==> src/rtl/pacote_mips.sv <==
// Shared MIPS write-back definitions: datapath widths and the {register, data}
// record passed between write-back, decode and the register file.
package pacote_mips;

  localparam int LARG_DADO = 32;
  localparam int LARG_REG  = 5;

  localparam logic [LARG_REG-1:0] REG_ZERO = '0;

  typedef struct packed {
    logic [LARG_REG-1:0]  num;
    logic [LARG_DADO-1:0] dado;
  } entrada_wb_t;

endpackage

==> src/rtl/unidade_escrita_reg_if.sv <==
// Producer-side valid/ready channels (ALU path and load path) into the write-back unit.
interface unidade_escrita_reg_if #(
  parameter int LARG_DADO = pacote_mips::LARG_DADO,
  parameter int LARG_REG  = pacote_mips::LARG_REG
);

  logic                 valido_alu;
  logic [LARG_REG-1:0]  reg_alu;
  logic [LARG_DADO-1:0] dado_alu;
  logic                 pronto_alu;

  logic                 valido_mem;
  logic [LARG_REG-1:0]  reg_mem;
  logic [LARG_DADO-1:0] dado_mem;
  logic                 pronto_mem;

  modport master (
    output valido_alu, reg_alu, dado_alu,
    output valido_mem, reg_mem, dado_mem,
    input  pronto_alu, pronto_mem
  );

  modport slave (
    input  valido_alu, reg_alu, dado_alu,
    input  valido_mem, reg_mem, dado_mem,
    output pronto_alu, pronto_mem
  );

endinterface

==> src/rtl/fifo_escrita.sv <==
// In-order write-back FIFO: up to two pushes (slot 0 first) and one pop per clock.
// Every entry is exposed oldest-first with a valid bit for hazard/forwarding compares.
module fifo_escrita
  import pacote_mips::*;
#(
  parameter  int PROF  = 4,
  localparam int PTR_W = $clog2(PROF),
  localparam int OCC_W = PTR_W + 1
) (
  input  logic              clk,
  input  logic              rst_n,
  input  logic              push0,
  input  entrada_wb_t       entrada0,
  input  logic              push1,
  input  entrada_wb_t       entrada1,
  input  logic              pop,
  output logic [OCC_W-1:0]  ocupacao,
  output entrada_wb_t       entradas [PROF],
  output logic [PROF-1:0]   validos
);

  entrada_wb_t      mem [PROF];
  logic [PTR_W-1:0] wr_ptr;
  logic [PTR_W-1:0] rd_ptr;

  // push1 is only ever raised together with push0, so it lands in the slot after push0.
  always_ff @(posedge clk or negedge rst_n) begin
    if (!rst_n) begin
      wr_ptr   <= '0;
      rd_ptr   <= '0;
      ocupacao <= '0;
    end else begin
      wr_ptr   <= wr_ptr + PTR_W'(push0) + PTR_W'(push1);
      rd_ptr   <= rd_ptr + PTR_W'(pop);
      ocupacao <= ocupacao + OCC_W'(push0) + OCC_W'(push1) - OCC_W'(pop);
    end
  end

  // NOTE: storage has no reset; validity comes only from the pointers and ocupacao.
  always_ff @(posedge clk) begin
    if (push0) mem[wr_ptr] <= entrada0;
    if (push1) mem[wr_ptr + PTR_W'(1)] <= entrada1;
  end

  // NOTE: every always_comb output is fully assigned each pass, so no latch is inferred.
  always_comb begin
    for (int i = 0; i < PROF; i++) begin
      entradas[i] = mem[rd_ptr + PTR_W'(i)];
      validos[i]  = (i < int'(ocupacao));
    end
  end

endmodule

==> src/rtl/unidade_escrita_reg.sv <==
// MIPS write-back unit: arbitrates ALU/load results into an in-order FIFO and retires one
// register write per clock; optional forwarding outputs are built when ENCAMINHAMENTO_EN is defined.
module unidade_escrita_reg
  import pacote_mips::*;
#(
  parameter  int PROF      = 4,
  parameter  int LARG_DADO = pacote_mips::LARG_DADO,
  parameter  int LARG_REG  = pacote_mips::LARG_REG,
  localparam int OCC_W     = $clog2(PROF) + 1
) (
  input  logic                 clk,
  input  logic                 rst_n,
  unidade_escrita_reg_if.slave bus,
  output logic                 RegWrite,
  output logic [LARG_REG-1:0]  Numero_Reg_Escrita,
  output logic [LARG_DADO-1:0] Dado_escrita,
  input  logic [LARG_REG-1:0]  Numero_Reg1,
  input  logic [LARG_REG-1:0]  Numero_Reg2,
  output logic                 Pendente1,
  output logic                 Pendente2,
`ifdef ENCAMINHAMENTO_EN
  output logic [LARG_DADO-1:0] Valor_Fwd1,
  output logic [LARG_DADO-1:0] Valor_Fwd2,
`endif
  output logic [OCC_W-1:0]     ocupacao
);

  logic [OCC_W-1:0] livre;
  logic             push_mem;
  logic             push_alu;
  logic             pop;
  entrada_wb_t      e_mem;
  entrada_wb_t      e_alu;
  entrada_wb_t      entradas [PROF];
  logic [PROF-1:0]  validos;

  // Free space is judged from start-of-cycle occupancy; a same-cycle retire is not credited.
  assign livre          = OCC_W'(PROF) - ocupacao;
  assign bus.pronto_mem = (livre != '0);
  assign bus.pronto_alu = (livre >= OCC_W'(2)) || ((livre != '0) && !bus.valido_mem);

  // Writes to r0 complete the handshake but never occupy a slot.
  assign push_mem = bus.valido_mem && bus.pronto_mem && (bus.reg_mem != REG_ZERO);
  assign push_alu = bus.valido_alu && bus.pronto_alu && (bus.reg_alu != REG_ZERO);

  assign e_mem = '{num: bus.reg_mem, dado: bus.dado_mem};
  assign e_alu = '{num: bus.reg_alu, dado: bus.dado_alu};
  assign pop   = (ocupacao != '0);

  fifo_escrita #(.PROF(PROF)) u_fifo (
    .clk      (clk),
    .rst_n    (rst_n),
    .push0    (push_mem || push_alu),
    .entrada0 (push_mem ? e_mem : e_alu),
    .push1    (push_mem && push_alu),
    .entrada1 (e_alu),
    .pop      (pop),
    .ocupacao (ocupacao),
    .entradas (entradas),
    .validos  (validos)
  );

  always_ff @(posedge clk or negedge rst_n) begin
    if (!rst_n) begin
      RegWrite           <= 1'b0;
      Numero_Reg_Escrita <= '0;
      Dado_escrita       <= '0;
    end else if (pop) begin
      RegWrite           <= 1'b1;
      Numero_Reg_Escrita <= entradas[0].num;
      Dado_escrita       <= entradas[0].dado;
    end else begin
      RegWrite <= 1'b0;
    end
  end

  always_comb begin
    Pendente1 = RegWrite && (Numero_Reg_Escrita == Numero_Reg1);
    Pendente2 = RegWrite && (Numero_Reg_Escrita == Numero_Reg2);
    for (int i = 0; i < PROF; i++) begin
      if (validos[i] && (entradas[i].num == Numero_Reg1)) Pendente1 = 1'b1;
      if (validos[i] && (entradas[i].num == Numero_Reg2)) Pendente2 = 1'b1;
    end
    if (Numero_Reg1 == REG_ZERO) Pendente1 = 1'b0;
    if (Numero_Reg2 == REG_ZERO) Pendente2 = 1'b0;
  end

`ifdef ENCAMINHAMENTO_EN
  // Scan oldest to youngest (output register first) so the last match is the youngest write.
  always_comb begin
    Valor_Fwd1 = '0;
    Valor_Fwd2 = '0;
    if (RegWrite && (Numero_Reg_Escrita == Numero_Reg1)) Valor_Fwd1 = Dado_escrita;
    if (RegWrite && (Numero_Reg_Escrita == Numero_Reg2)) Valor_Fwd2 = Dado_escrita;
    for (int i = 0; i < PROF; i++) begin
      if (validos[i] && (entradas[i].num == Numero_Reg1)) Valor_Fwd1 = entradas[i].dado;
      if (validos[i] && (entradas[i].num == Numero_Reg2)) Valor_Fwd2 = entradas[i].dado;
    end
    if (Numero_Reg1 == REG_ZERO) Valor_Fwd1 = '0;
    if (Numero_Reg2 == REG_ZERO) Valor_Fwd2 = '0;
  end
`endif

endmodule

==> src/flat_wrapper.sv <==
// flat-port wrapper written by rule: the top's interface ports become plain ports
module unidade_escrita_reg_flat import pacote_mips::*;
#(
  parameter  int PROF      = 4,
  parameter  int LARG_DADO = pacote_mips::LARG_DADO,
  parameter  int LARG_REG  = pacote_mips::LARG_REG,
  localparam int OCC_W     = $clog2(PROF) + 1
)
  (clk, rst_n, RegWrite, Numero_Reg_Escrita, Dado_escrita, Numero_Reg1, Numero_Reg2, Pendente1, Pendente2, ocupacao, bus_valido_alu, bus_reg_alu, bus_dado_alu, bus_valido_mem, bus_reg_mem, bus_dado_mem, bus_pronto_alu, bus_pronto_mem);
  unidade_escrita_reg_if #(.LARG_DADO(LARG_DADO), .LARG_REG(LARG_REG)) bus_i ();
  input  logic clk;
  input  logic rst_n;
  output logic RegWrite;
  output logic [LARG_REG-1:0] Numero_Reg_Escrita;
  output logic [LARG_DADO-1:0] Dado_escrita;
  input  logic [LARG_REG-1:0] Numero_Reg1;
  input  logic [LARG_REG-1:0] Numero_Reg2;
  output logic Pendente1;
  output logic Pendente2;
  output logic [OCC_W-1:0] ocupacao;
  input wire logic [$bits(bus_i.valido_alu)-1:0] bus_valido_alu;
  input wire logic [$bits(bus_i.reg_alu)-1:0] bus_reg_alu;
  input wire logic [$bits(bus_i.dado_alu)-1:0] bus_dado_alu;
  input wire logic [$bits(bus_i.valido_mem)-1:0] bus_valido_mem;
  input wire logic [$bits(bus_i.reg_mem)-1:0] bus_reg_mem;
  input wire logic [$bits(bus_i.dado_mem)-1:0] bus_dado_mem;
  output wire logic [$bits(bus_i.pronto_alu)-1:0] bus_pronto_alu;
  output wire logic [$bits(bus_i.pronto_mem)-1:0] bus_pronto_mem;
  assign bus_i.valido_alu = bus_valido_alu;
  assign bus_i.reg_alu = bus_reg_alu;
  assign bus_i.dado_alu = bus_dado_alu;
  assign bus_i.valido_mem = bus_valido_mem;
  assign bus_i.reg_mem = bus_reg_mem;
  assign bus_i.dado_mem = bus_dado_mem;
  assign bus_pronto_alu = bus_i.pronto_alu;
  assign bus_pronto_mem = bus_i.pronto_mem;
  unidade_escrita_reg #(.PROF(PROF), .LARG_DADO(LARG_DADO), .LARG_REG(LARG_REG)) u_core (.clk(clk), .rst_n(rst_n), .bus(bus_i), .RegWrite(RegWrite), .Numero_Reg_Escrita(Numero_Reg_Escrita), .Dado_escrita(Dado_escrita), .Numero_Reg1(Numero_Reg1), .Numero_Reg2(Numero_Reg2), .Pendente1(Pendente1), .Pendente2(Pendente2), .ocupacao(ocupacao));
endmodule
==> config.mk <==
export PLATFORM = ihp-sg13g2
export DESIGN_NAME = unidade_escrita_reg_flat
export DESIGN_NICKNAME = d
export VERILOG_FILES = /design/src/rtl/pacote_mips.sv /design/src/rtl/unidade_escrita_reg_if.sv /design/src/rtl/fifo_escrita.sv /design/src/rtl/unidade_escrita_reg.sv /design/src/flat_wrapper.sv
export SDC_FILE = /design/constraint.sdc
export NUM_CORES = 1
export LEC_CHECK = 0
export BUFFER_PORTS_ARGS = -buffer_cell sg13g2_buf_1
export CAP_MARGIN = 20
export CORE_UTILIZATION = 40
export CTS_CLUSTER_DIAMETER = 120
export DETAILED_ROUTE_END_ITERATION = 8
export HOLD_SLACK_MARGIN = 0.05
export PLACE_DENSITY = 0.57
export SLEW_MARGIN = 20
export SYNTH_ARGS = -nofsm -noshare
export SYNTH_HDL_FRONTEND = slang
export SYNTH_SLANG_ARGS = --single-unit
==> constraint.sdc <==
create_clock -name clk -period 1.73 [get_ports clk]
set_clock_uncertainty 0.2 [all_clocks]
set_input_delay 0 -clock clk [delete_from_list [all_inputs] [get_ports clk]]
set_output_delay 0 -clock clk [all_outputs]
set_load 0.02 [all_outputs]
==> ihp-sg13g2_excerpts/config.mk <==
# Excerpt of ihp-sg13g2/config.mk
# The design's config.mk overrides what is set with ?=.
export DONT_USE_CELLS += \
sg13g2_lgcp_1 \
sg13g2_sighold \
sg13g2_slgcp_1 \
sg13g2_dfrbp_2
export IO_PLACER_V ?= Metal2
export IO_PLACER_H ?= Metal3
export CORE_MARGIN ?= 17.5
export PLACE_DENSITY ?= 0.65
export MIN_ROUTING_LAYER    ?= Metal2
export MAX_ROUTING_LAYER    ?= Metal5
==> ihp-sg13g2_excerpts/tech.lef <==
# Excerpt of ihp-sg13g2/lef/sg13g2_tech.lef
LAYER Metal2
  TYPE ROUTING ;
  DIRECTION VERTICAL ;
  PITCH 0.48 ;
  WIDTH 0.20 ;
END Metal2
LAYER Metal3
  TYPE ROUTING ;
  DIRECTION HORIZONTAL ;
  PITCH 0.42 ;
  WIDTH 0.20 ;
END Metal3
LAYER Metal4
  TYPE ROUTING ;
  DIRECTION VERTICAL ;
  PITCH 0.48 ;
  WIDTH 0.20 ;
END Metal4
LAYER Metal5
  TYPE ROUTING ;
  DIRECTION HORIZONTAL ;
  PITCH 0.42 ;
  WIDTH 0.20 ;
END Metal5
# Excerpt of ihp-sg13g2/lef/sg13g2_stdcell.lef
SITE CoreSite
  CLASS CORE ;
  SIZE 0.48 BY 3.78 ;
END CoreSite
==> ihp-sg13g2_excerpts/setRC.tcl <==
# Excerpt of ihp-sg13g2/setRC.tcl
# kohm/um and pF/um, for estimates until the routed wires are extracted.
set_layer_rc -layer Metal2 -resistance 2.53519E-03 -capacitance 1.69121E-04
set_layer_rc -layer Metal3 -resistance 1.54329E-03 -capacitance 1.82832E-04
set_layer_rc -layer Metal4 -resistance 6.31424E-04 -capacitance 1.66454E-04
set_layer_rc -layer Metal5 -resistance 6.84051E-04 -capacitance 8.57431E-05
set_wire_rc -signal -resistance 2.07259E-03 -capacitance 1.73072E-04
set_wire_rc -clock -resistance 2.48603E-03 -capacitance 1.44812E-04
==> ihp-sg13g2_excerpts/cells.lib <==
/* Parts of the Liberty data used for synthesis and timing (excerpt, values as in the source).
   Cells: for some kinds of gate, the type with the most total area after synthesis (run 1). It also
   covers part of the worst setup path after synthesis (run 1). Some of that path's arcs have their
   delay table, with only the index points near the path's slews and loads. Of an arc's conditions,
   only those that set its delay on the path are kept. Further tables are examples, with their first
   few index points only. Other cells, attributes and tables are omitted. */
/* ihp-sg13g2/lib/sg13g2_stdcell_typ_1p20V_25C.lib */
library (sg13g2_stdcell_typ_1p20V_25C) {
  delay_model : table_lookup;
  capacitive_load_unit (1,pf);
  leakage_power_unit : "1pW";
  time_unit : "1ns";
  voltage_unit : "1V";
  input_threshold_pct_fall : 50;
  input_threshold_pct_rise : 50;
  nom_temperature : 25;
  nom_voltage : 1.2;
  output_threshold_pct_fall : 50;
  output_threshold_pct_rise : 50;
  slew_lower_threshold_pct_fall : 20;
  slew_lower_threshold_pct_rise : 20;
  slew_upper_threshold_pct_fall : 80;
  slew_upper_threshold_pct_rise : 80;
  operating_conditions (sg13g2_stdcell_typ_1p20V_25C) {
    process : 1;
    temperature : 25;
    voltage : 1.2;
  }
  power_lut_template (POWER_7x7ds1) {
    variable_1 : input_transition_time;
    variable_2 : total_output_net_capacitance;
  }
  lu_table_template (TIMING_DELAY_7x7ds1) {
    variable_1 : input_net_transition;
    variable_2 : total_output_net_capacitance;
  }
  power_lut_template (passive_POWER_7x1ds1) {
    variable_1 : input_transition_time;
  }
  cell (sg13g2_a22oi_1) {
    area : 10.8486;
    pin (Y) {
      direction : "output";
      function : "!((A1*A2)+(B1*B2))";
      max_capacitance : 0.3;
      timing () {
        related_pin : "A2";
        timing_sense : negative_unate;
        timing_type : combinational;
        when : "(A1 * B1)";
        cell_rise (TIMING_DELAY_7x7ds1) {
          index_1 ("0.0186, 0.0966");
          index_2 ("0.001, 0.0234");
          values ( \
            "0.0613914, 0.19217", \
            "0.0914372, 0.225951" \
          );
        }
      }
    }
    pin (A1) {
      direction : "input";
      capacitance : 0.00310361;
    }
    pin (A2) {
      direction : "input";
      capacitance : 0.00309569;
    }
    pin (B1) {
      direction : "input";
      capacitance : 0.00303787;
    }
    pin (B2) {
      direction : "input";
      capacitance : 0.00301539;
    }
  }
  cell (sg13g2_and2_2) {
    area : 10.8864;
    pin (X) {
      direction : "output";
      function : "(A*B)";
      max_capacitance : 0.6;
      timing () {
        related_pin : "B";
        timing_sense : positive_unate;
        timing_type : combinational;
        cell_rise (TIMING_DELAY_7x7ds1) {
          index_1 ("0.0966, 0.174, 0.3294");
          index_2 ("0.001, 0.0468");
          values ( \
            "0.119986, 0.198528", \
            "0.144608, 0.224905", \
            "0.181627, 0.265615" \
          );
        }
      }
    }
    pin (A) {
      direction : "input";
      capacitance : 0.00253864;
    }
    pin (B) {
      direction : "input";
      capacitance : 0.00255322;
    }
  }
  cell (sg13g2_buf_16) {
    area : 45.36;
    pin (X) {
      direction : "output";
      function : "A";
      max_capacitance : 4.8;
      timing () {
        related_pin : "A";
        timing_sense : positive_unate;
        timing_type : combinational;
        cell_fall (TIMING_DELAY_7x7ds1) {
          index_1 ("0.0186, 0.0966, 0.174, 0.3294");
          index_2 ("0.001, 0.3744, 0.624");
          values ( \
            "0.0631229, 0.12956, 0.165312", \
            "0.100157, 0.167888, 0.203552", \
            "0.124746, 0.194519, 0.230303", \
            "0.160312, 0.234926, 0.270804" \
          );
        }
      }
    }
    pin (A) {
      direction : "input";
      capacitance : 0.0170499;
    }
  }
  cell (sg13g2_dfrbpq_1) {
    area : 48.9888;
    cell_leakage_power : 510.516;
    pin (Q) {
      direction : "output";
      function : "IQ";
      max_capacitance : 0.3;
      timing () {
        related_pin : "CLK";
        timing_sense : non_unate;
        timing_type : rising_edge;
        cell_fall (TIMING_DELAY_7x7ds1) {
          index_1 ("0.0186, 0.0966");
          index_2 ("0.001, 0.0234, 0.039, 0.0648");
          values ( \
            "0.154285, 0.209118, 0.243731, 0.300859", \
            "0.191894, 0.246853, 0.281603, 0.338701" \
          );
        }
      }
    }
    pin (CLK) {
      direction : "input";
      capacitance : 0.00276968;
      internal_power () {
        rise_power (passive_POWER_7x1ds1) {
          index_1 ("0.0186, 0.0966");
          values ( \
            "0.0110468, 0.0106605" \
          );
        }
      }
    }
    pin (D) {
      direction : "input";
      capacitance : 0.00141962;
    }
    pin (RESET_B) {
      direction : "input";
      capacitance : 0.00508666;
    }
    ff (IQ,IQN) {
      clear : "RESET_B'";
      clocked_on : "CLK";
      next_state : "D";
    }
  }
  cell (sg13g2_mux2_1) {
    area : 18.144;
    cell_leakage_power : 246.339;
    pin (X) {
      direction : "output";
      function : "(!S*A0)+(S*A1)";
      max_capacitance : 0.3;
      internal_power () {
        related_pin : "S";
        rise_power (POWER_7x7ds1) {
          index_1 ("0.0186, 0.0966, 0.174");
          index_2 ("0.001, 0.0234");
          values ( \
            "0.00907677, 0.00945737", \
            "0.00898543, 0.00934673", \
            "0.00895423, 0.00924473" \
          );
        }
      }
    }
    pin (A0) {
      direction : "input";
      capacitance : 0.00278055;
    }
    pin (A1) {
      direction : "input";
      capacitance : 0.00288461;
    }
    pin (S) {
      direction : "input";
      capacitance : 0.00505031;
    }
  }
  cell (sg13g2_nand2_1) {
    area : 7.2576;
    cell_leakage_power : 81.2456;
    pin (Y) {
      direction : "output";
      function : "!(A*B)";
      max_capacitance : 0.3;
    }
    pin (A) {
      direction : "input";
      capacitance : 0.00288593;
    }
    pin (B) {
      direction : "input";
      capacitance : 0.00297812;
    }
  }
  cell (sg13g2_nor2b_2) {
    area : 12.7008;
    pin (Y) {
      direction : "output";
      function : "!(A+!B_N)";
      max_capacitance : 0.6;
      timing () {
        related_pin : "B_N";
        timing_sense : positive_unate;
        timing_type : combinational;
        cell_fall (TIMING_DELAY_7x7ds1) {
          index_1 ("0.0186, 0.0966, 0.174");
          index_2 ("0.001, 0.0468");
          values ( \
            "0.0700496, 0.129777", \
            "0.10684, 0.167617", \
            "0.131482, 0.193655" \
          );
        }
      }
    }
    pin (A) {
      direction : "input";
      capacitance : 0.00567165;
    }
    pin (B_N) {
      direction : "input";
      capacitance : 0.00268047;
    }
  }
}
# Use of the excerpt's cells after synthesis (run 1)
# synth_cell_usage
lib_cell	count	area_um2
dfrbpq_1	193	9454.8
mux2_1	187	3392.9
nand2_1	153	1110.4
a22oi_1	77	835.3
buf_16	8	362.9
nor2b_2	1	12.7
and2_2	1	10.9
types not in the excerpt (28)	266	4621.3
all cells	886	19801.3

# Cell delays on the worst setup path before layout (run 1)
# Ideal clock, no wire load.
# synth_path_start
path_kind	reg2reg
launch_clk_at_ns	0.0000
# synth_path_arcs
lib_cell	pins	edge_in_out	in_slew_ns	fanout	output_load_pF	cell_delay_ns	out_arrival_ns
dfrbpq_1	CLK to Q	rise to fall	0.0000	2	0.0368	0.2297	0.2297
buf_16	A to X	fall to fall	0.1184	10	0.0274	0.1119	0.3417
nor2b_2	B_N to Y	fall to fall	0.0248	4	0.0165	0.0932	0.4348
a22oi_1	A2 to Y	fall to rise	0.0431	1	0.0087	0.1162	0.5511
buf_8	A to X	rise to rise	0.1131	8	0.0456	0.1168	0.6679
a21oi_2	A1 to Y	rise to fall	0.0398	1	0.0032	0.0484	0.7162
o21ai_1	A2 to Y	fall to rise	0.0429	3	0.0137	0.1580	0.8743
and2_2	B to X	rise to rise	0.1721	1	0.0173	0.1726	1.0469
buf_16	A to X	rise to rise	0.0562	10	0.0877	0.0914	1.1383
buf_16	A to X	rise to rise	0.0370	10	0.0510	0.0748	1.2131
mux2_1	S to X	rise to fall	0.0274	1	0.0014	0.1436	1.3567
# synth_path_end
arrival_ns	1.3567
t_required_ns	1.4082
path_slack_ns	0.0514

==> impl_metrics.tcl, run 1 <==
set metrics [dict create \
    routed_wirelength_um 43700 \
    status "finished with violations" \
    setup_ws_ns -0.148 \
    ys_top_cells_by_area "dfrbpq_1, mux2_1, mux4_1" \
    synth-compound-area-share_pct 4.96 \
    dpl.hpwl_um 32000 \
    drv_fanout 1 \
    synthMuxAreaShare_pct 27.1 \
    drv_cap 0 \
    vias 8238 \
    fmax_mhz 532 \
    drcViolationCount 0 \
    layout_min_cycle_time_ns 1.88 \
    vdd_drop_max_mv 17.1 \
    synth.avg_cell_area_um2 22.4 \
    final_max_slew_viol_count 0 \
    port_buffers 132 \
    numCtsBuffers 49 \
    hp-class "input pin to flop" \
    synth_comb_area_leader "multiplexers" \
    clkTransAtPathRegs_ns 0.03 \
    synth-seq-cells 193 \
    die_w_um 258 \
    synth_top_area_cell "dfrbpq_1" \
    synthSimpleGateAreaFrac_pct 8.92 \
    yosysSeqAreaShare_pct 47.7 \
    grt_overflow 0 \
    power_leakage_uw 1.62 \
    fp.coreArea_um2 48700 \
    wl_per_cell_um 30.6 \
    final_util_pct 53.7 \
    n_antenna_cell 0 \
    synth_top_area_share_pct 47.7 \
    die_y_um 258 \
    insertion_delay_ns 0.38 \
    first_global_vias 9096 \
    critPathLaunchType "flop" \
    yosysWarnings 1 \
    violations "fanout limit, setup timing" \
    drtIter0Drc 365 \
    avgViaCountPerCell 5.78 \
    synthCells 886 \
    maxSlewHeadroom_pct 83.4 \
    synth_commonest_cells "dfrbpq_1, mux2_1, nand2_1" \
    drive_above_1_share_pct 11.4 \
    tightestPinTransition_ns 0.417 \
    rsz0062_at_grt "true" \
    grt_max_degree 17 \
    place_ws_ns -0.126 \
    num_io_pins 133 \
    area_growth_pct 32.1 \
    cts-root-buf "buf_8" \
    yosysMostFrequentCell "dfrbpq_1" \
    antenna_found_initial 0 \
    rows 58 \
    cp.required_ns 1.53 \
    critical_path_class "flop to primary output" \
    drtAntennaViolNets 0 \
    gp_congestion 0.522 \
    final-seq-area_um2 9460 \
    nets 1515 \
    initial_core_util_pct 40.6 \
    synth_cell_types 35 \
    cts.path.max_buffers 3 \
    grt_pass1_wl_um 66300 \
    multi_input_comb_area_um2 9000 \
    taps 0 \
    critPathCaptureType "primary output" \
    dieArea_um2 66300 \
    tritoncts "done" \
    drt_pre_antenna_iters 4 \
    synth-xor-area-share_pct 4.11 \
    period_share_pct 109 \
    worst-path-max-fanout 7 \
    cp_data_arrival_time_ns 1.68 \
    syn-cell-area_um2 19800 \
    nFillCells 2614 \
    setup_violations 2 \
    yosys_most_used_dff "dfrbpq_1" \
    hold_viol_final 0 \
    clock-sinks 193 \
    h-tree-depth 5 \
    grt_usage_pct 8.73 \
    powerDensity_nw_per_um2 883 \
]
## metrics by stage
step           area, um^2  std cells  hold WS [ns]  power, uW  TNS (ns)
2_1_floorplan       20900       1033        -0.103      16600         0
3_3_place_gp        22100       1223        0.0386      18500     -5.97
3_5_place_dp        22100       1223        0.0419      18600     -7.83
4_1_cts             26100       1420        0.0514      23200    -0.350
5_1_grt             26200       1426        0.0723      24300    -0.715
6_report            26200       1426        0.0717      23100    -0.291
## repair_timing
item                       4_1_cts  5_1_grt
hold buffers                   139        0
setup endpoints to repair       38      145
hold endpoints to repair       166        0
pin swaps                        4        3
gates resized for setup         20       18
setup buffers                    8        6
## worst max-delay path, stage by stage, from the launching register on
cell and delay, ns:
dfrbpq_2 0.28, buf_8 0.13, mux4_1 0.27, xnor2_1 0.10, nand4_1 0.13, nor3_1 0.11
nor3_1 0.08, a22oi_1 0.09, buf_2 0.12
## logic make-up (layout without fill, tap and decap cells)
kind of cell,Yosys count,in the layout
muxes,239,239
and+or+nand+nor,219,219
DFF,193,193
AOI/OAI and AO/OA,91,91
buffers and inverters,87,480
xor gates and xnor gates,56,56
other,1,148
## final timing paths
kind                                           start  cells past startpoint  slack, ns                            to
min                                 bus_dado_mem[11]                      4       0.07      u_core.u_fifo.mem[2][11]
max                          u_core.u_fifo.rd_ptr[0]                      8      -0.15                     Pendente1
max reg2reg                u_core.u_fifo.ocupacao[2]                     10       0.08      u_core.u_fifo.mem[2][29]
min reg2reg                 u_core.u_fifo.mem[0][24]                      2       0.08      u_core.u_fifo.mem[0][24]
min in group asynchronous                      rst_n                      2       0.22  u_core.Numero_Reg_Escrita[1]
max in group asynchronous                      rst_n                      3       0.72       u_core.Dado_escrita[31]
## state kept, by name, summed over array words and instances (netlist names)
signal / cells
u_core.u_fifo.ocupacao: 3
u_core.RegWrite: 1
u_core.u_fifo.rd_ptr: 2
u_core.Dado_escrita: 32
u_core.u_fifo.wr_ptr: 2
u_core.u_fifo.mem: 148
u_core.Numero_Reg_Escrita: 5
## placed cells by master (no fill, tap or decap), types with 8 or more instances in the layout
master / netlist / final
mux2_1: 187 / 187
buf_1: 14 / 191
buf_8: 21 / 61
nand3_1: 13 / 13
nor2_1: 8 / 8
nand2_1: 153 / 152
dlygate4sd3_1: 0 / 139
buf_4: 15 / 28
dfrbpq_1: 193 / 188
inv_1: 10 / 11
xnor2_1: 33 / 33
buf_16: 8 / 17
and2_1: 8 / 8
nor4_1: 11 / 9
xor2_1: 23 / 23
buf_2: 18 / 32
tiehi: 1 / 148
mux4_1: 52 / 52
a22oi_1: 77 / 77
## metal layers
layer / routed length (um) / vias up / track usage, % / part of all wire (%)
Metal5: 7 / - / 0 / 0.016
Metal2: 23000 / 3754 / 21.3 / 53
Metal3: 19500 / 122 / 14.2 / 45
Metal1: - / 4360 / - / -
Metal4: 1160 / 2 / 0 / 2.7
## power breakdown
part	internal [uW]	total, uW	switching, uW
Combinational	5090	8790	3690
Clock	2750	4160	1410
Sequential	9240	10200	923
Total	17100	23100	6020
## layout make-up
type | count | share of cell area [%]
multi-input combinational | 605 | 34.4
tie | 148 | 4.11
inverter | 11 | 0.236
clock inverter | 1 | 0.0208
clock buffer | 49 | 5.75
sequential | 193 | 36.2
timing repair buffer | 419 | 19.3
Note: power is estimated with default switching activity, not from simulation.
==> run 2: changes to the inputs <==
--- a/config.mk
+++ b/config.mk
@@ -5,13 +5,14 @@
 export SDC_FILE = /design/constraint.sdc
 export NUM_CORES = 1
 export LEC_CHECK = 0
+export ABC_AREA = 1
 export BUFFER_PORTS_ARGS = -buffer_cell sg13g2_buf_1
 export CAP_MARGIN = 20
 export CORE_UTILIZATION = 40
 export CTS_CLUSTER_DIAMETER = 120
 export DETAILED_ROUTE_END_ITERATION = 8
 export HOLD_SLACK_MARGIN = 0.05
-export PLACE_DENSITY = 0.57
+export PLACE_DENSITY = 0.65
 export SLEW_MARGIN = 20
 export SYNTH_ARGS = -nofsm -noshare
 export SYNTH_HDL_FRONTEND = slang
==> run 2 against run 1 <==
Critical endpoint is now Pendente2. Utilization rose by 0.15 points. Combinational power rose by 4.3%. Power rose by 1.2%. Design area rose by 3.8%. The flow still finishes with violations (fanout limit, setup timing). Largest power group unchanged.
==> impl_metrics.tcl, run 2 <==
set metrics [dict create \
    synth_commonest_cells "nand2_1, o21ai_1, dfrbpq_1" \
    nets 2112 \
    drt_pre_antenna_iters 5 \
    avgViaCountPerCell 5.72 \
    fmax_mhz 546 \
    synthMuxAreaShare_pct 0.531 \
    synthCells 1466 \
    hold_viol_final 0 \
    maxSlewHeadroom_pct 86.4 \
    power_leakage_uw 1.63 \
    synth-compound-area-share_pct 19.9 \
    layout_min_cycle_time_ns 1.83 \
    drv_fanout 1 \
    grt_pass1_wl_um 77900 \
    vdd_drop_max_mv 21.1 \
    critical_path.top_delay_family "buffers and inverters" \
    vias 11600 \
    critPathCaptureType "primary output" \
    synth-seq-cells 193 \
    setup_violations 4 \
    setup_ws_ns -0.101 \
    synthSimpleGateAreaFrac_pct 20.7 \
    drive_above_1_share_pct 11.6 \
    dieArea_um2 68400 \
    antenna_found_initial 0 \
    cts-root-buf "buf_8" \
    max_stage_delay_ns 0.22 \
    yosysMostFrequentCell "nand2_1" \
    place_ws_ns -0.0331 \
    ys_top_cells_by_area "dfrbpq_1, nand2_1, o21ai_1" \
    die_y_um 261 \
    drv_cap 0 \
    hp-class "input pin to flop" \
    dpl.hpwl_um 38300 \
    violations "fanout limit, setup timing" \
    final_common_cell "nand2_1" \
    synth-xor-area-share_pct 2.55 \
    largest_reg_flops 148 \
    hold_ws_ns 0.0595 \
    first_global_vias 11600 \
    yosysWarnings 1 \
    period_share_pct 106 \
    regMostFlops "u_core.u_fifo.mem" \
    worst-path-max-fanout 8 \
    gp_congestion 0.546 \
    synth_comb_area_leader "simple AND/OR/NAND/NOR gates" \
    synth.avg_cell_area_um2 14.0 \
    cts.path.max_buffers 3 \
    rsz0062_at_grt "true" \
    cp_data_arrival_time_ns 1.63 \
    drtIter0Drc 715 \
    tightestPinTransition_ns 0.341 \
    clkTransAtPathRegs_ns 0.03 \
    final_max_slew_viol_count 0 \
    syn-cell-area_um2 20500 \
    n_antenna_cell 0 \
    powerDensity_nw_per_um2 861 \
    yosys_most_used_dff "dfrbpq_1" \
    synth_top_area_cell "dfrbpq_1" \
    grt_usage_pct 9.61 \
    critical_path.slowest_cell "dfrbpq_2" \
    grt_max_degree 17 \
    synth_cell_types 29 \
    area_growth_pct 32.4 \
    tritoncts "done" \
    path_cells "buf_8 > inv_8 > buf_16 > nand2_2 > nand3_1 > buf_2 > nand2_2 > buf_1 > nand2_1 > nand2_2 > nor2_2 > nand3_1 > nor2b_2 > a21oi_2 > buf_8" \
    num_io_pins 133 \
    drcViolationCount 0 \
    routed_wirelength_um 51300 \
    port_buffers 132 \
    critPathLaunchType "flop" \
    drtAntennaViolNets 0 \
    critical_path_class "flop to primary output" \
    grt_overflow 0 \
    taps 0 \
    status "finished with violations" \
    clock-sinks 193 \
    h-tree-depth 5 \
    rows 59 \
    die_w_um 261 \
    fp.coreArea_um2 50400 \
    initial_core_util_pct 40.7 \
    cp.required_ns 1.53 \
    rrSetupSlack_ns -0.03 \
    synth_top_area_share_pct 46.1 \
    cpMostUsedCell "nand2_2" \
    wl_per_cell_um 25.3 \
    path_buf_inv 6 \
    largest_registers "u_core.u_fifo.mem x148, u_core.Dado_escrita x32, u_core.Numero_Reg_Escrita x5" \
    insertion_delay_ns 0.37 \
    numCtsBuffers 49 \
    yosysSeqAreaShare_pct 46.1 \
    final_cell_mix "nand2_1, buf_1, o21ai_1, dfrbpq_1, inv_1" \
]
run 2: changes by cell type in the layout (fill, tap and decap cells not counted), moves of 30 or more:
cell | previous run | this run
o21ai_1 | 6 | 199
mux2_1 | 187 | 6
inv_1 | 11 | 152
nor2_1 | 8 | 144
nand2_1 | 152 | 279
a21oi_1 | 2 | 110
mux4_1 | 52 | 0
buf_1 | 191 | 239
nand3_1 | 13 | 53
dlygate4sd3_1 | 139 | 101
nand2_2 | 5 | 35
run 2: through the flow:
step / setup TNS (ns) / utilization (%) / instances / cell area (um^2) / power, uW
after global placement: 0 / 45.6 / 1819 / 23000 / 17800
after global routing: -3.83 / 53.9 / 2023 / 27200 / 24800
after CTS: -0.243 / 52.6 / 1992 / 26500 / 22800
after detailed placement: -0.0404 / 45.6 / 1819 / 23000 / 18000
after floorplan: 0 / - / 1613 / 21600 / 15600
final: -0.233 / 53.9 / 2023 / 27200 / 23400
run 2: power breakdown:
group	switching, uW	total [uW]	internal (uW)
clock	1400	4150	2750
sequential	841	10100	9210
combinational	5290	9170	3890
total	7530	23400	15800
run 2: cell families after synthesis:
family / after synthesis
compound gates: 418
mux: 6
buf+inv: 255
simple gates: 557
flops: 193
xor+xnor: 36
other cells: 1
run 2: area by class of cell:
type,instances,area [um^2]
repair buffers,461,5130
clock buffers,49,1500
multi-input cells,1017,9130
flip-flops and latches,193,9460
tie cells,148,1070
fillers,2894,23300
inverters,154,855
clock inverters,1,5.44
run 2: final timing paths:
check,endpoint,cells after the start,startpoint
setup / recovery,Pendente2,15,u_core.u_fifo.rd_ptr[0]
min in group asynchronous,u_core.Dado_escrita[2],2,rst_n
max in group asynchronous,u_core.u_fifo.wr_ptr[0],3,rst_n
hold / removal,u_core.u_fifo.mem[0][20],4,bus_dado_alu[20]
hold reg to reg,u_core.Dado_escrita[10],2,u_core.Dado_escrita[10]
setup reg to reg,u_core.u_fifo.mem[3][34],13,u_core.u_fifo.ocupacao[1]
run 2: worst reg2reg max path, stage delays in order, from the launching register on:
cell and delay, ns:
dfrbpq_2 0.19, inv_1 0.05, nand3_1 0.08, o21ai_1 0.10
nor2_2 0.11, nand2_2 0.12, buf_2 0.11, nor2b_2 0.10
buf_1 0.10, buf_2 0.09, buf_2 0.12, nand2_1 0.08
o21ai_1 0.09, a21oi_1 0.10
run 2: metal layers:
metal,up-vias,wire length (um),track usage (%)
Metal1,5969,-,-
Metal2,5289,26000,23.1
Metal3,305,23400,16.0
Metal4,2,1780,0.0504
Metal5,-,26,0
run 2: timing repair:
item / CTS / global route
setup endpoints to repair: 15 / 162
endpoints found under the hold margin: 166 / 0
resized for setup: 50 / 92
pin swaps: 18 / 42
cloned: 0 / 0
setup buffers: 22 / 35
hold buffers: 101 / 0
==> run 3: changes to the inputs <==
--- a/config.mk
+++ b/config.mk
@@ -8,9 +8,11 @@
 export ABC_AREA = 1
 export BUFFER_PORTS_ARGS = -buffer_cell sg13g2_buf_1
 export CAP_MARGIN = 20
+export CORE_ASPECT_RATIO = 0.5
 export CORE_UTILIZATION = 40
 export CTS_CLUSTER_DIAMETER = 120
 export DETAILED_ROUTE_END_ITERATION = 8
+export GPL_TIMING_DRIVEN = 0
 export HOLD_SLACK_MARGIN = 0.05
 export PLACE_DENSITY = 0.65
 export SLEW_MARGIN = 20
==> run 3 against run 2 <==
The flow still finishes with violations (fanout limit, setup timing). Global-route usage increased by 1.3 points. Wire length increased by 24%. Utilization increased by 8.6 points. Die area increased by 1.4%. Non-clock buffer count increased by 44. Worst setup slack got worse by 0.027 ns. Critical path depth decreased by 1.
==> impl_metrics.tcl, run 3 (same netlist as run 2, synthesis figures left out) <==
set metrics [dict create \
    status "finished with violations" \
    violations "fanout limit, setup timing" \
    clock-sinks 193 \
    final_max_slew_viol_count 0 \
    final_common_cell "nand2_1" \
    dieArea_um2 69300 \
    worst-path-max-fanout 7 \
    num_io_pins 133 \
    critical_path_class "flop to primary output" \
    grt_max_degree 17 \
    area_growth_pct 50.7 \
    antenna_found_initial 0 \
    largest_registers "u_core.u_fifo.mem x148, u_core.Dado_escrita x32, u_core.Numero_Reg_Escrita x5" \
    dpl.hpwl_um 43100 \
    tritoncts "done" \
    cp_data_arrival_time_ns 1.66 \
    cp.required_ns 1.53 \
    drtAntennaViolNets 0 \
    critPathCaptureType "primary output" \
    drive_above_1_share_pct 16.6 \
    gp_congestion 0.452 \
    hp-class "flop to flop" \
    n_antenna_cell 0 \
    hold_viol_final 0 \
    layout_min_cycle_time_ns 1.86 \
    insertion_delay_ns 0.29 \
    vdd_drop_max_mv 19.9 \
    drv_cap 0 \
    fin_cells 2067 \
    regMostFlops "u_core.u_fifo.mem" \
    grt_usage_pct 10.9 \
    largest_reg_flops 148 \
    clkTransAtPathRegs_ns 0.02 \
    wl_per_cell_um 30.7 \
    maxSlewHeadroom_pct 85.8 \
    routed_wirelength_um 63500 \
    multi_input_comb_area_um2 9270 \
    power_leakage_uw 1.49 \
    nets 2156 \
    avgViaCountPerCell 6.11 \
    final_cell_mix "nand2_1, buf_1, o21ai_1, dfrbpq_1, tiehi" \
    final-seq-area_um2 9460 \
    fp.coreArea_um2 49500 \
    drt_pre_antenna_iters 5 \
    dp_cells 1839 \
    grt_pass1_wl_um 86700 \
    rsz0062_at_grt "true" \
    wl_metal3_um 26000 \
    numCtsBuffers 49 \
    period_share_pct 107 \
    place_ws_ns -0.756 \
    cts-root-buf "buf_16" \
    grt_overflow 0 \
    drcViolationCount 0 \
    port_buffers 126 \
    drtIter0Drc 945 \
    cts.path.max_buffers 3 \
    fmax_mhz 538 \
    critPathLaunchType "flop" \
    nFillCells 2400 \
    first_global_vias 11700 \
    vias 12600 \
    tightestPinTransition_ns 0.356 \
    powerDensity_nw_per_um2 908 \
    die_y_um 195 \
    wl_metal4_um 5410 \
    die_w_um 355 \
    drv_fanout 1 \
    taps 0 \
    final_area_um2 30900 \
    rows 41 \
    rrSetupSlack_ns -0.06 \
    wl_metal2_um 32000 \
    h-tree-depth 5 \
    setup_ws_ns -0.128 \
    setup_violations 48 \
    placed_area_um2 23200 \
    initial_core_util_pct 41.4 \
]
==> run 3: changes by cell type in the layout (fill, tap and decap cells not counted), moves of 6 or more <==
cell | before | now
a21oi_1 | 110 | 102
dlygate4sd3_1 | 101 | 78
a21oi_2 | 2 | 10
buf_2 | 60 | 38
inv_1 | 152 | 146
buf_16 | 17 | 110
nor2_1 | 144 | 123
buf_4 | 29 | 22
nor2_2 | 16 | 37
==> run 3: cell type report <==
type	instances	share of cell area (%)
Sequential cell	193	30.6
Timing Repair Buffer	409	19.2
Clock buffer	49	7.19
Tie cell	148	3.47
Multi-Input combinational cell	1017	30.0
Inverter	154	2.81
Buffer	96	6.69
Clock inverter	1	0.0176
==> run 3: routing by layer <==
metal / track usage (%) / vias to the layer above / share of wire, %
Metal1: - / 6083 / -
Metal2: 27.2 / 5875 / 50
Metal3: 16.8 / 666 / 41
Metal4: 0.705 / 10 / 8.5
Metal5: 0 / - / 0.061
==> run 3: where the power goes <==
| part | switching, uW | internal, uW |
|---|---|---|
| combinational | 6330 | 5850 |
| clock | 1680 | 4100 |
| sequential | 887 | 9230 |
==> run 3: repair_timing <==
| item | in CTS | in global routing |
|---|---|---|
| setup endpoints to repair | 186 | 178 |
| hold buffers | 79 | 0 |
| gates resized for setup | 223 | 243 |
| pin swaps | 29 | 99 |
| setup buffers | 55 | 64 |
| endpoints found under the hold margin | 152 | 0 |
==> run 3: metrics by stage <==
step,utilization [%],hold WS (ns),power (uW),setup TNS (ns)
floorplan,-,-0.103,15600,0
global placement,45.4,0.0274,18000,-3.60
detailed placement,46.9,0.0312,18600,-82.84
CTS,57.0,0.0728,25800,-0.363
global route,62.4,0.0874,29300,-11.34
finish,62.4,0.0936,28100,-1.58
==> run 3: path summary, 6_finish.rpt <==
kind	startpoint	to	cells after the start
max in group asynchronous	rst_n	u_core.Dado_escrita[21]	4
max	u_core.u_fifo.rd_ptr[0]	Pendente1	14
min in group asynchronous	rst_n	u_core.Numero_Reg_Escrita[4]	3
max reg2reg	u_core.u_fifo.ocupacao[1]	u_core.u_fifo.mem[1][15]	13
min	u_core.u_fifo.mem[2][9]	u_core.u_fifo.mem[2][9]	2
min reg2reg	u_core.u_fifo.mem[2][9]	u_core.u_fifo.mem[2][9]	2
==> run 3: critical path: stages, from the launching register on <==
cell and delay [ns]:
dfrbpq_2 0.19, buf_8 0.08, buf_16 0.08, buf_16 0.07, buf_16 0.07, o21ai_1 0.15
nand2_1 0.08, o21ai_1 0.09, xnor2_1 0.13, nand2_1 0.08, nor2_1 0.07, nor2_1 0.05
nor2b_1 0.07, nor2b_1 0.06, buf_2 0.11
